## config.mk

```make
export PLATFORM = asap7
export DESIGN_NAME = stopwatch_core
export DESIGN_NICKNAME = d
export VERILOG_FILES = /design/src/rtl/stopwatch_pkg.sv /design/src/rtl/bcd_digit_counter.sv /design/src/rtl/stopwatch_core.sv
export SDC_FILE = /design/constraint.sdc
export NUM_CORES = 1
export LEC_CHECK = 0
export ABC_CLOCK_PERIOD_IN_PS = 500
export BUFFER_PORTS_ARGS = -buffer_cell BUFx2_ASAP7_75t_R
export CAP_MARGIN = 20
export CORE_ASPECT_RATIO = 0.6
export CORE_MARGIN = 1
export CORE_UTILIZATION = 55
export CORNER = WC
export DETAILED_ROUTE_END_ITERATION = 12
export PLACE_DENSITY = 0.8
export SLEW_MARGIN = 5
export SYNTH_ARGS = -nofsm -noshare
export SYNTH_HDL_FRONTEND = slang
export SYNTH_SLANG_ARGS = --single-unit
```

## constraint.sdc

```tcl
# times in ps, capacitances in fF
create_clock -name clk -period 500 [get_ports clk]
set_input_delay 50 -clock clk [delete_from_list [all_inputs] [get_ports clk]]
set_output_delay 50 -clock clk [all_outputs]
set_load 5 [all_outputs]
```

## src/rtl/stopwatch_pkg.sv

```systemverilog
// rtl/stopwatch_pkg.sv - shared types and digit constants for the stopwatch core
package stopwatch_pkg;

  localparam int DIGIT_W      = 4;
  localparam int NUM_DIGITS   = 5;
  localparam int BCD_MAX      = 9;
  localparam int SEC_TENS_MAX = 5;

  typedef enum logic [1:0] {
    ST_IDLE  = 2'd0,
    ST_RUN   = 2'd1,
    ST_PAUSE = 2'd2,
    ST_LAP   = 2'd3
  } state_e;

  function automatic logic is_counting(input state_e st);
    return (st == ST_RUN) || (st == ST_LAP);
  endfunction

endpackage

```

## src/rtl/bcd_digit_counter.sv

```systemverilog
// rtl/bcd_digit_counter.sv - one BCD digit with wrap at MAX and combinational carry out
module bcd_digit_counter
  import stopwatch_pkg::*;
#(
  parameter int MAX = BCD_MAX
) (
  input  logic               clk,
  input  logic               rst_n,
  input  logic               en,
  input  logic               clr,
  output logic [DIGIT_W-1:0] digit,
  output logic               carry
);

  localparam logic [DIGIT_W-1:0] MAX_D = DIGIT_W'(MAX);

  logic [DIGIT_W-1:0] digit_q;
  logic [DIGIT_W-1:0] digit_d;

  // Carry is qualified by en so the next digit only advances on a counted tick.
  assign carry = en && (digit_q == MAX_D);
  assign digit = digit_q;

  always_comb begin
    digit_d = digit_q;
    if (clr) begin
      digit_d = '0;
    end else if (en) begin
      digit_d = carry ? '0 : digit_q + DIGIT_W'(1);
    end
  end

  always_ff @(posedge clk or negedge rst_n) begin
    if (!rst_n) begin
      digit_q <= '0;
    end else begin
      digit_q <= digit_d;
    end
  end

endmodule

```

## src/rtl/stopwatch_core.sv

```systemverilog
// rtl/stopwatch_core.sv - MM:SS.t stopwatch: run/pause/lap FSM, BCD digit chain, display mux
module stopwatch_core
  import stopwatch_pkg::*;
#(
  parameter int MIN_TENS_MAX = 5
) (
  input  logic                          clk,
  input  logic                          rst_n,
  input  logic                          tick,
  input  logic                          start_stop,
  input  logic                          clear,
  input  logic                          lap,
  output logic [NUM_DIGITS*DIGIT_W-1:0] disp_bcd,
  output logic                          running,
  output logic                          lap_active,
  output logic                          rollover
);

  localparam int BUS_W = NUM_DIGITS * DIGIT_W;

  state_e           state_q;
  state_e           state_d;
  logic [BUS_W-1:0] lap_q;
  logic [BUS_W-1:0] lap_d;
  logic             rollover_q;

  logic [DIGIT_W-1:0] tenths, sec_ones, sec_tens, min_ones, min_tens;
  logic               c_tenths, c_sec_ones, c_sec_tens, c_min_ones, c_min_tens;
  logic               count_en;
  logic [BUS_W-1:0]   live_count;

  // Counting follows the pre-edge state, so a start coincident with a tick is not counted.
  assign count_en   = tick && is_counting(state_q) && !clear;
  assign live_count = {min_tens, min_ones, sec_tens, sec_ones, tenths};

  bcd_digit_counter #(.MAX(BCD_MAX)) u_tenths (
    .clk(clk), .rst_n(rst_n), .en(count_en), .clr(clear),
    .digit(tenths), .carry(c_tenths)
  );

  bcd_digit_counter #(.MAX(BCD_MAX)) u_sec_ones (
    .clk(clk), .rst_n(rst_n), .en(c_tenths), .clr(clear),
    .digit(sec_ones), .carry(c_sec_ones)
  );

  bcd_digit_counter #(.MAX(SEC_TENS_MAX)) u_sec_tens (
    .clk(clk), .rst_n(rst_n), .en(c_sec_ones), .clr(clear),
    .digit(sec_tens), .carry(c_sec_tens)
  );

  bcd_digit_counter #(.MAX(BCD_MAX)) u_min_ones (
    .clk(clk), .rst_n(rst_n), .en(c_sec_tens), .clr(clear),
    .digit(min_ones), .carry(c_min_ones)
  );

  bcd_digit_counter #(.MAX(MIN_TENS_MAX)) u_min_tens (
    .clk(clk), .rst_n(rst_n), .en(c_min_ones), .clr(clear),
    .digit(min_tens), .carry(c_min_tens)
  );

  always_comb begin
    state_d = state_q;
    lap_d   = lap_q;
    if (clear) begin
      state_d = ST_IDLE;
      lap_d   = '0;
    end else if (start_stop) begin
      case (state_q)
        ST_IDLE, ST_PAUSE: state_d = ST_RUN;
        ST_RUN, ST_LAP:    state_d = ST_PAUSE;
        default:           state_d = ST_IDLE;
      endcase
    end else if (lap) begin
      // Lap captures the registered count, i.e. the value before any same-cycle tick.
      if (state_q == ST_RUN) begin
        state_d = ST_LAP;
        lap_d   = live_count;
      end else if (state_q == ST_LAP) begin
        state_d = ST_RUN;
      end
    end
  end

  always_ff @(posedge clk or negedge rst_n) begin
    if (!rst_n) begin
      state_q    <= ST_IDLE;
      lap_q      <= '0;
      rollover_q <= 1'b0;
    end else begin
      state_q    <= state_d;
      lap_q      <= lap_d;
      rollover_q <= c_min_tens;
    end
  end

  assign disp_bcd   = (state_q == ST_LAP) ? lap_q : live_count;
  assign running    = is_counting(state_q);
  assign lap_active = (state_q == ST_LAP);
  assign rollover   = rollover_q;

endmodule

```

==> results of run 1 <==
[repair_timing]
item                                    CTS  global route
hold buffers                              2             0
hold endpoints to repair                 27             0
setup buffers                             1             0
endpoints found under the setup margin   17             0
[stage by stage]
step	area, sq um	setup slack [ps]
2_1_floorplan	40.9	63.2
3_3_place_gp	41.8	51.4
3_5_place_dp	41.8	45.6
4_1_cts	42.9	12.6
5_1_grt	42.9	1.80
6_report	42.9	11.3
[synth_stat cells]
cell type / count / area [sq um]
AND3x1: 11 / 0.962
TIEHIx1: 1 / 0.0437
AOI21x1: 4 / 0.467
OAI22x1: 1 / 0.146
BUFx12f: 1 / 0.262
INVx2: 2 / 0.117
AND2x2: 5 / 0.437
BUFx2: 31 / 2.26
OA21x2: 28 / 2.86
AO32x1: 1 / 0.117
DFFASRHQNx1: 43 / 16.3
OR4x1: 6 / 0.612
AND4x2: 4 / 0.467
AOI211x1: 1 / 0.175
NAND2x2: 1 / 0.146
OR2x4: 2 / 0.233
OAI21x1: 2 / 0.233
AO21x2: 1 / 0.102
AO21x1: 10 / 0.875
XNOR2x2: 1 / 0.160
AND5x1: 5 / 0.583
OR4x2: 2 / 0.233
OA211x2: 23 / 2.68
NAND3x1: 1 / 0.160
OR2x2: 3 / 0.262
NOR3x1: 1 / 0.160
INVx11: 1 / 0.190
INVx1: 26 / 1.14
NAND2x1: 47 / 4.11
AND4x1: 5 / 0.510
BUFx3: 3 / 0.262
OR3x1: 7 / 0.612
BUFx6f: 3 / 0.437
AOI22x1: 1 / 0.146
NOR2x1: 7 / 0.612
[metal layers]
metal | GRT usage, % | up-vias | share of wire (%)
M7 | 0 | - | 0
M3 | 13.7 | 177 | 44
M6 | 0 | 0 | 0
M4 | 2.21 | 21 | 11
M1 | - | 1030 | -
M5 | 1.49 | 0 | 2.4
M2 | 20.8 | 1494 | 43
[flip-flops by register name (all words and copies together) (netlist names)]
name / flops
lap_q: 20
u_min_ones.digit: 4
u_min_tens.digit: 4
u_sec_ones.digit: 4
u_sec_tens.digit: 4
u_tenths.digit: 4
state_q: 2
rollover: 1
[worst paths after layout]
| check | end | cells after the start | start | slack (ps) |
|---|---|---|---|---|
| worst max-delay path | disp_bcd[2] | 6 | state_q[1] | 11 |
| worst min-delay path | state_q[1] | 4 | start_stop | 15 |
| worst max register to register | lap_q[9] | 6 | state_q[0] | 51 |
| worst min register to register | u_min_tens.digit[2] | 2 | u_min_tens.digit[2] | 109 |
| max in group asynchronous | u_min_tens.digit[2] | 3 | rst_n | 353 |
| min in group asynchronous | lap_q[10] | 2 | rst_n | 17 |
[cell type report]
cell class	count	area [sq um]	share of cell area, %
inverters	29	1.46	3.40
multi-input cells	180	18.1	42.1
repair buffers	39	3.00	7.00
clock buffers	8	0.860	2.00
flip-flops and latches	43	16.3	38.0
well taps	46	1.34	3.13
tie cells	43	1.88	4.38
[power breakdown]
part           switching (mW)  internal (mW)  leakage (nW)
sequential            0.00145         0.0472          78.9
combinational          0.0119        0.00676           404
clock                  0.0242         0.0237          14.4
[logic make-up (layout without fill, tap and decap cells)]
group                  count (synthesis)  count (layout)  share of synthesized area (%)
AO/OA/AOI/OAI                         72              72                           20.0
XOR/XNOR                               1               1                          0.410
buffers and inverters                 67              76                           11.9
flip-flops                            43              43                           41.7
other                                  1              43                          0.112
AND/OR/NAND/NOR                      107             107                           25.9
[worst register-to-register path, delay by kind of cell, from the launching register on]
family                 cells  stage delay (ps)
AO/OA/AOI/OAI              1               43
buffers and inverters      3              175
flip-flops                 1               97
AND/OR/NAND/NOR            2              107
==> flow_metrics.py, run 1 <==
metrics = {
    "clock_network": {
        "clkTransAtPathRegs_ps": 36,
        "clock_latency_ps": 80,
        "htreeDepth": 2,
        "clock-sinks": 43,
        "numCtsBuffers": 5,
        "clockBufferDepth": 2,
        "root_buffer": "BUFx4",
        "cts_tree": "built",
        "cts_resized": 0,
    },
    "drt": {
        "drtPass1Iterations": 4,
        "drc_errors": 0,
        "dr_wl_m4_um": 71,
        "drt_wl_total_um": 668,
        "m2_length_um": 289,
        "drt_iter0_markers": 81,
        "wl_m3_um": 291,
        "drt-wirelength-per-cell_um": 1.72,
        "vias": 2722,
        "viasPerCell": 7.02,
        "ant_nets": 0,
    },
    "final_layout": {
        "fillers": 370,
        "finalNonFillerCells": 388,
        "final_util_pct": 63.7,
        "num_antenna_cells": 0,
        "final_nets": 347,
        "area_growth_pct": 9.81,
        "most-common-layout-cells": "47 x NAND2x1, 43 x DFFASRHQNx1, 43 x TIEHIx1",
        "drive_above_1_share_pct": 35.4,
        "mostFrequentLayoutCell": "NAND2x1",
    },
    "worst_setup_path": {
        "cp-start-kind": "register",
        "path_cells": "OR2x4 -> INVx2 -> BUFx6f -> NAND2x1 -> OA21x2 -> BUFx2",
        "slowest_stage": "DFFASRHQNx1",
        "crit_buf_inv": 3,
        "critPathMaxFanout": 18,
        "endpoint_kind": "output port",
        "path_delay_family": "buffers and inverters",
        "critical_path_required_ps": 450,
        "crit_type": "reg2out",
        "slowest_delay_ps": 112,
        "crit_arrival_ps": 439,
    },
    "sta": {
        "max_freq_mhz": 2050,
        "layout_min_cycle_time_ps": 489,
        "finalSetupViolations": 0,
        "final.setup.tns_ps": 0,
        "worst_hold_slack_ps": 15.1,
        "max_slew_margin_pct": 45.7,
        "worst_pin_slew_ps": 174,
        "maxSlewViolCount": 0,
        "skew_ps": 5.02,
        "rsz0062_at_grt": "no",
        "finalCritPeriodShare_pct": 97.7,
        "hold_viol_final": 0,
    },
    "global_route": {
        "grt_max_degree": 36,
        "first_global_vias": 2330,
        "grt_usage_pct": 7.80,
        "overflow": 0,
        "grt_pass1_wl_um": 1110,
    },
    "placed_design": {
        "hpwl_um": 483,
        "place_congestion": 0.515,
        "port_buffers": 28,
        "place_inst": 377,
    },
    "min_path": {
        "hold_class": "in2reg",
    },
    "synthesis": {
        "synthCells": 291,
        "syn_avg_cell_area_sq_um": 0.134,
        "syn_area_sq_um": 39.1,
        "synth.distinct_cells": 35,
        "synth_warnings": 1,
        "synth-seq-cells": 43,
        "ys_seq_area_share_pct": 41.7,
    },
    "floorplanning": {
        "die_h_um": 8.53,
        "rows": 23,
        "initial_core_util_pct": 58.0,
        "dieWidth_um": 12.9,
        "fp.coreArea_sq_um": 67.4,
        "die-area_sq_um": 110,
        "num_io_pins": 29,
    },
    "power": {
        "power.density_nw_per_um2": 2700,
        "totalPowerFinal_uw": 116,
        "peakVddDrop_mv": 1.86,
        "p_leak_nw": 497,
    },
    "run": {
        "cap_violations": 0,
    },
    "run_status": {
        "status": "completed",
    },
}
Note: power is estimated with default switching activity, not from simulation.
==> run 2, diff against run 1 <==
--- a/config.mk
+++ b/config.mk
@@ -6,7 +6,7 @@
 export NUM_CORES = 1
 export LEC_CHECK = 0
 export ABC_CLOCK_PERIOD_IN_PS = 500
-export BUFFER_PORTS_ARGS = -buffer_cell BUFx2_ASAP7_75t_R
+export BUFFER_PORTS_ARGS = -buffer_cell BUFx3_ASAP7_75t_R
 export CAP_MARGIN = 20
 export CORE_ASPECT_RATIO = 0.6
 export CORE_MARGIN = 1
==> run 2 against run 1 <==
Critical path type unchanged; sequential share of layout area fell by 0.28 points; global-route usage fell by 0.059 points; count of clock-buffer cells in the layout fell by 1; fmax rose by 0.99%; sequential power barely moved; critical endpoint is now disp_bcd[11].
==> flow_metrics.py, run 2 (same netlist as run 1, synthesis figures left out) <==
metrics = {
    "final_layout": {
        "fillers": 364,
        "most-common-layout-cells": "47 x NAND2x1, 43 x DFFASRHQNx1, 43 x TIEHIx1",
        "final_nets": 344,
        "area_growth_pct": 10.6,
        "seq_area_sq_um": 16.3,
        "multi_input_area_sq_um": 18.1,
        "final_area_sq_um": 43.2,
        "top_register": "lap_q",
        "largest_reg_flops": 20,
        "drive_above_1_share_pct": 34.8,
        "mostFrequentLayoutCell": "NAND2x1",
        "num_antenna_cells": 0,
    },
    "power": {
        "p_leak_nw": 524,
        "power.density_nw_per_um2": 2780,
        "sequentialPowerShare_pct": 40.5,
        "power.switching_uw": 38.7,
        "p_clk_share_pct": 43.3,
        "combPwrFrac_pct": 16.2,
        "p_int_uw": 80.8,
        "swShare_pct": 32.3,
        "totalPowerFinal_uw": 120,
        "peakVddDrop_mv": 1.93,
    },
    "worst_setup_path": {
        "cp-start-kind": "register",
        "path_delay_family": "buffers and inverters",
        "crit_arrival_ps": 434,
        "path_cells": "BUFx4f -> OR2x4 -> INVx2 -> BUFx6f -> NAND2x1 -> OA21x2 -> BUFx3",
        "slowest_stage": "DFFASRHQNx1",
        "endpoint_kind": "output port",
        "slowest_delay_ps": 94,
        "critical_path_required_ps": 450,
        "crit_type": "reg2out",
        "critPathMaxFanout": 21,
        "crit_buf_inv": 4,
    },
    "min_path": {
        "hold_class": "in2reg",
    },
    "sta": {
        "rsz0062_at_grt": "no",
        "layout_min_cycle_time_ps": 484,
        "max_freq_mhz": 2070,
        "maxSlewViolCount": 0,
        "finalCritPeriodShare_pct": 96.8,
        "worst_pin_slew_ps": 208,
        "hold_viol_final": 0,
        "max_slew_margin_pct": 35.0,
        "skew_ps": 5.54,
        "worst_hold_slack_ps": 4.17,
        "finalSetupViolations": 0,
        "final.setup.tns_ps": 0,
        "finalWorstSetupSlack_ps": 16.1,
    },
    "clock_network": {
        "cts_tree": "built",
        "clkTransAtPathRegs_ps": 38,
        "clock-sinks": 43,
        "numCtsBuffers": 5,
        "clock_latency_ps": 82,
        "htreeDepth": 2,
        "root_buffer": "BUFx4",
        "postCtsSetupRepairBufs": 0,
        "clockBufferDepth": 2,
    },
    "floorplanning": {
        "initial_core_util_pct": 58.0,
        "num_io_pins": 29,
        "rows": 23,
        "dieWidth_um": 12.9,
        "die-area_sq_um": 110,
        "die_h_um": 8.53,
        "fp.coreArea_sq_um": 67.4,
    },
    "run": {
        "cap_violations": 0,
    },
    "global_route": {
        "grt_usage_pct": 7.74,
        "first_global_vias": 2289,
        "grt_max_degree": 44,
        "grt_pass1_wl_um": 1080,
        "overflow": 0,
    },
    "placed_design": {
        "hpwl_um": 469,
        "placement.setup.worst_slack_ps": 63.7,
        "port_buffers": 28,
        "place_congestion": 0.524,
        "placed_area_sq_um": 42.0,
    },
    "drt": {
        "drt_wl_total_um": 669,
        "vias": 2724,
        "dr_wl_m4_um": 78,
        "drt-wirelength-per-cell_um": 1.74,
        "m2_length_um": 275,
        "drt_iter0_markers": 85,
        "wl_m3_um": 301,
        "viasPerCell": 7.08,
        "drc_errors": 0,
        "ant_nets": 0,
        "drtPass1Iterations": 3,
    },
    "run_status": {
        "status": "completed",
    },
}
==> run 2: cell types whose count changed in the layout (fill, tap and decap cells not counted) <==
cell / before / now
BUFx2: 38 / 5
BUFx3: 1 / 28
BUFx4f: 0 / 1
BUFx8: 0 / 1
INVx3: 0 / 1
==> run 2: routing by layer <==
layer / share of wire, % / up-vias / GRT usage [%]
M6: 0 / 0 / 0
M4: 12 / 24 / 2.54
M7: 0 / - / 0
M1: - / 1024 / -
M3: 45 / 193 / 13.4
M5: 2.1 / 0 / 1.73
M2: 41 / 1483 / 20.3
==> run 2: worst paths after layout <==
| check | from | endpoint | slack, ps | cells after the start |
|---|---|---|---|---|
| max | state_q[0] | disp_bcd[11] | 16 | 7 |
| min | clear | u_tenths.digit[1] | 4 | 2 |
| max reg2reg | u_sec_tens.digit[0] | u_min_tens.digit[1] | 52 | 5 |
| min reg2reg | u_min_tens.digit[2] | u_min_tens.digit[2] | 106 | 2 |
| max in group asynchronous | rst_n | state_q[1] | 425 | 2 |
| min in group asynchronous | rst_n | lap_q[10] | 17 | 2 |
==> run 2: layout make-up <==
cell class                 instances  area share, %
inverter                          29           3.37
sequential                        43           37.7
tie                               43           4.35
clock inverter                     1          0.169
tap                               46           3.10
timing repair buffer              36           7.45
clock buffer                       7           2.06
multi-input combinational        180           41.8
==> run 2: stage by stage <==
stage | utilization, % | cells
6_report | 64.1 | 385
5_1_grt | 64.1 | 385
3_3_place_gp | 62.4 | 376
4_1_cts | 64.0 | 385
2_1_floorplan | - | 333
3_5_place_dp | 62.4 | 376
==> run 2: what timing repair did <==
| action | CTS | global route |
|---|---|---|
| setup endpoints to repair | 19 | 14 |
| gates resized for setup | 3 | 4 |
| hold buffers | 1 | 0 |
| hold endpoints to repair | 18 | 0 |
==> run 2: worst register-to-register path: stages, from the launching register on <==
cell,delay (ps)
DFFASRHQNx1,124
INVx2,37
AND4x2,71
AND4x2,90
AND5x1,72
AO21x2,27
==> run 2: power by group through the flow <==
stage	combinational, mW	clock, mW	sequential [mW]
floorplan	0.0159	0	0.0500
global placement	0.0190	0	0.0499
global route	0.0205	0.0547	0.0486
CTS	0.0194	0.0527	0.0486
detailed placement	0.0191	0	0.0500
finish	0.0195	0.0520	0.0486
==> run 3, diff against run 2 <==
--- a/config.mk
+++ b/config.mk
@@ -5,7 +5,7 @@
 export SDC_FILE = /design/constraint.sdc
 export NUM_CORES = 1
 export LEC_CHECK = 0
-export ABC_CLOCK_PERIOD_IN_PS = 500
+export ABC_CLOCK_PERIOD_IN_PS = 450
 export BUFFER_PORTS_ARGS = -buffer_cell BUFx3_ASAP7_75t_R
 export CAP_MARGIN = 20
 export CORE_ASPECT_RATIO = 0.6
==> constraint.sdc (replaced) <==
# times in ps, capacitances in fF
create_clock -name clk -period 450 [get_ports clk]
set_input_delay 45 -clock clk [delete_from_list [all_inputs] [get_ports clk]]
set_output_delay 45 -clock clk [all_outputs]
set_load 5 [all_outputs]
==> run 3 against run 2 <==
Clock power up 8.5%; register-to-register slack got worse by 40 ps; non-clock buffer count increased by 19; clock skew decreased by 0.065 ps; first-iteration DRC count shrank 56%; highest routed layer unchanged.
==> flow_metrics.py, run 3 (same netlist as run 1, synthesis figures left out) <==
metrics = {
    "run_status": {
        "status": "completed",
    },
    "final_layout": {
        "final_nets": 363,
        "area_growth_pct": 16.1,
        "fillers": 373,
        "num_antenna_cells": 0,
        "seq_area_sq_um": 16.3,
        "mostFrequentLayoutCell": "NAND2x1",
        "largest_reg_flops": 20,
        "most-common-layout-cells": "47 x NAND2x1, 43 x DFFASRHQNx1, 43 x TIEHIx1",
        "final_area_sq_um": 45.4,
        "drive_above_1_share_pct": 38.3,
        "top_register": "lap_q",
        "multi_input_area_sq_um": 18.1,
    },
    "sta": {
        "max_freq_mhz": 2280,
        "finalWorstSetupSlack_ps": 10.9,
        "worst_pin_slew_ps": 202,
        "hold_viol_final": 0,
        "finalCritPeriodShare_pct": 97.6,
        "finalSetupViolations": 0,
        "skew_ps": 5.47,
        "layout_min_cycle_time_ps": 439,
        "rsz0062_at_grt": "no",
        "max_slew_margin_pct": 36.8,
        "maxSlewViolCount": 0,
        "final.setup.tns_ps": 0,
    },
    "floorplanning": {
        "fp.coreArea_sq_um": 67.4,
        "die-area_sq_um": 110,
        "die_h_um": 8.53,
        "initial_core_util_pct": 58.0,
        "num_io_pins": 29,
        "rows": 23,
        "dieWidth_um": 12.9,
    },
    "power": {
        "power.density_nw_per_um2": 2950,
        "sequentialPowerShare_pct": 40.3,
        "p_int_uw": 90.6,
        "totalPowerFinal_uw": 134,
        "p_clk_share_pct": 42.1,
        "combPwrFrac_pct": 17.6,
        "power.switching_uw": 42.8,
        "p_leak_nw": 600,
        "peakVddDrop_mv": 2.02,
        "swShare_pct": 32.0,
    },
    "drt": {
        "ant_nets": 0,
        "drt-wirelength-per-cell_um": 1.87,
        "drt_wl_total_um": 755,
        "dr_wl_m4_um": 101,
        "drtPass1Iterations": 4,
        "drt_iter0_markers": 37,
        "vias": 2881,
        "wl_m3_um": 347,
        "m2_length_um": 295,
        "drc_errors": 0,
        "viasPerCell": 7.13,
    },
    "global_route": {
        "grt_max_degree": 44,
        "grt_pass1_wl_um": 1170,
        "first_global_vias": 2519,
        "grt_usage_pct": 8.43,
        "overflow": 0,
    },
    "min_path": {
        "hold_start": "start_stop",
        "hold_class": "in2reg",
    },
    "clock_network": {
        "clock-sinks": 43,
        "clockBufferDepth": 2,
        "htreeDepth": 2,
        "clock_latency_ps": 81,
        "clkTransAtPathRegs_ps": 37,
        "numCtsBuffers": 5,
        "cts_tree": "built",
        "root_buffer": "BUFx4",
    },
    "worst_setup_path": {
        "slowest_delay_ps": 105,
        "cp-start-kind": "register",
        "path_delay_family": "flip-flops",
        "critPathMaxFanout": 9,
        "crit_arrival_ps": 394,
        "critical_path_required_ps": 405,
        "r2r_setup_slack_ps": 12,
        "crit_buf_inv": 3,
        "path_cells": "OR2x4 -> INVx6 -> BUFx4f -> OA21x2 -> BUFx3",
        "reg2reg_from": "state_q[0]",
        "cp-startpoint": "state_q[0]",
        "slowest_stage": "DFFASRHQNx1",
        "endpoint_kind": "output port",
        "crit_type": "reg2out",
    },
    "placed_design": {
        "placement.setup.worst_slack_ps": 27.4,
        "placed_area_sq_um": 42.8,
        "hpwl_um": 498,
        "place_congestion": 0.506,
        "port_buffers": 28,
    },
    "run": {
        "cap_violations": 0,
    },
}
[run 3: changes by cell type in the layout (fill, tap and decap cells not counted), sizes merged]
| cell | previous run | this run |
|---|---|---|
| BUF | 43 | 63 |
| INV | 30 | 29 |
[run 3: stage by stage]
step	utilization, %	instances	hold slack, ps
final	67.3	404	1.93
after floorplan	-	333	16.8
after detailed placement	63.4	385	73.0
after CTS	66.5	401	2.38
after global placement	63.4	385	72.1
after global routing	67.3	404	1.98
[run 3: repair_timing]
action,in CTS,in global routing
hold endpoints to repair,46,0
resized for setup,15,10
hold buffers,2,0
pin swaps,1,0
setup buffers,5,1
endpoints found under the setup margin,20,22
gates cloned,1,3
[run 3: final timing paths]
check                                 endpoint  depth (start not counted)
setup / recovery                   disp_bcd[8]                          5
hold / removal                      state_q[1]                          4
setup reg to reg           u_min_tens.digit[0]                          7
hold reg to reg            u_min_tens.digit[2]                          2
max in group asynchronous            lap_q[19]                          2
min in group asynchronous             lap_q[5]                          2
[run 3: metal layers]
layer	part of all wire, %	global-route usage [%]	up-vias
M1	-	-	1062
M2	39	21.0	1581
M3	46	15.8	216
M4	13	2.79	22
M5	1.5	1.73	0
M6	0	0	0
M7	0	0	-
[run 3: area by class of cell]
type / count / area share, %
Tie cell: 43 / 4.15
Multi-Input combinational cell: 180 / 39.8
Tap cell: 46 / 2.96
Clock buffer: 8 / 2.06
Inverter: 29 / 3.34
Timing Repair Buffer: 55 / 11.7
Sequential cell: 43 / 35.9
[run 3: power groups by stage]
stage | combinational (mW) | clock (mW) | sequential [mW]
after global routing | 0.0247 | 0.0593 | 0.0541
after CTS | 0.0231 | 0.0565 | 0.0540
after detailed placement | 0.0217 | 0 | 0.0556
after global placement | 0.0215 | 0 | 0.0555
final | 0.0235 | 0.0564 | 0.0540
after floorplan | 0.0176 | 0 | 0.0555
[run 3: worst min-delay path, cell delays in order]
cell and delay [ps]:
BUFx3 24, OAI21x1 15, AOI22x1 13, NOR2x1 13
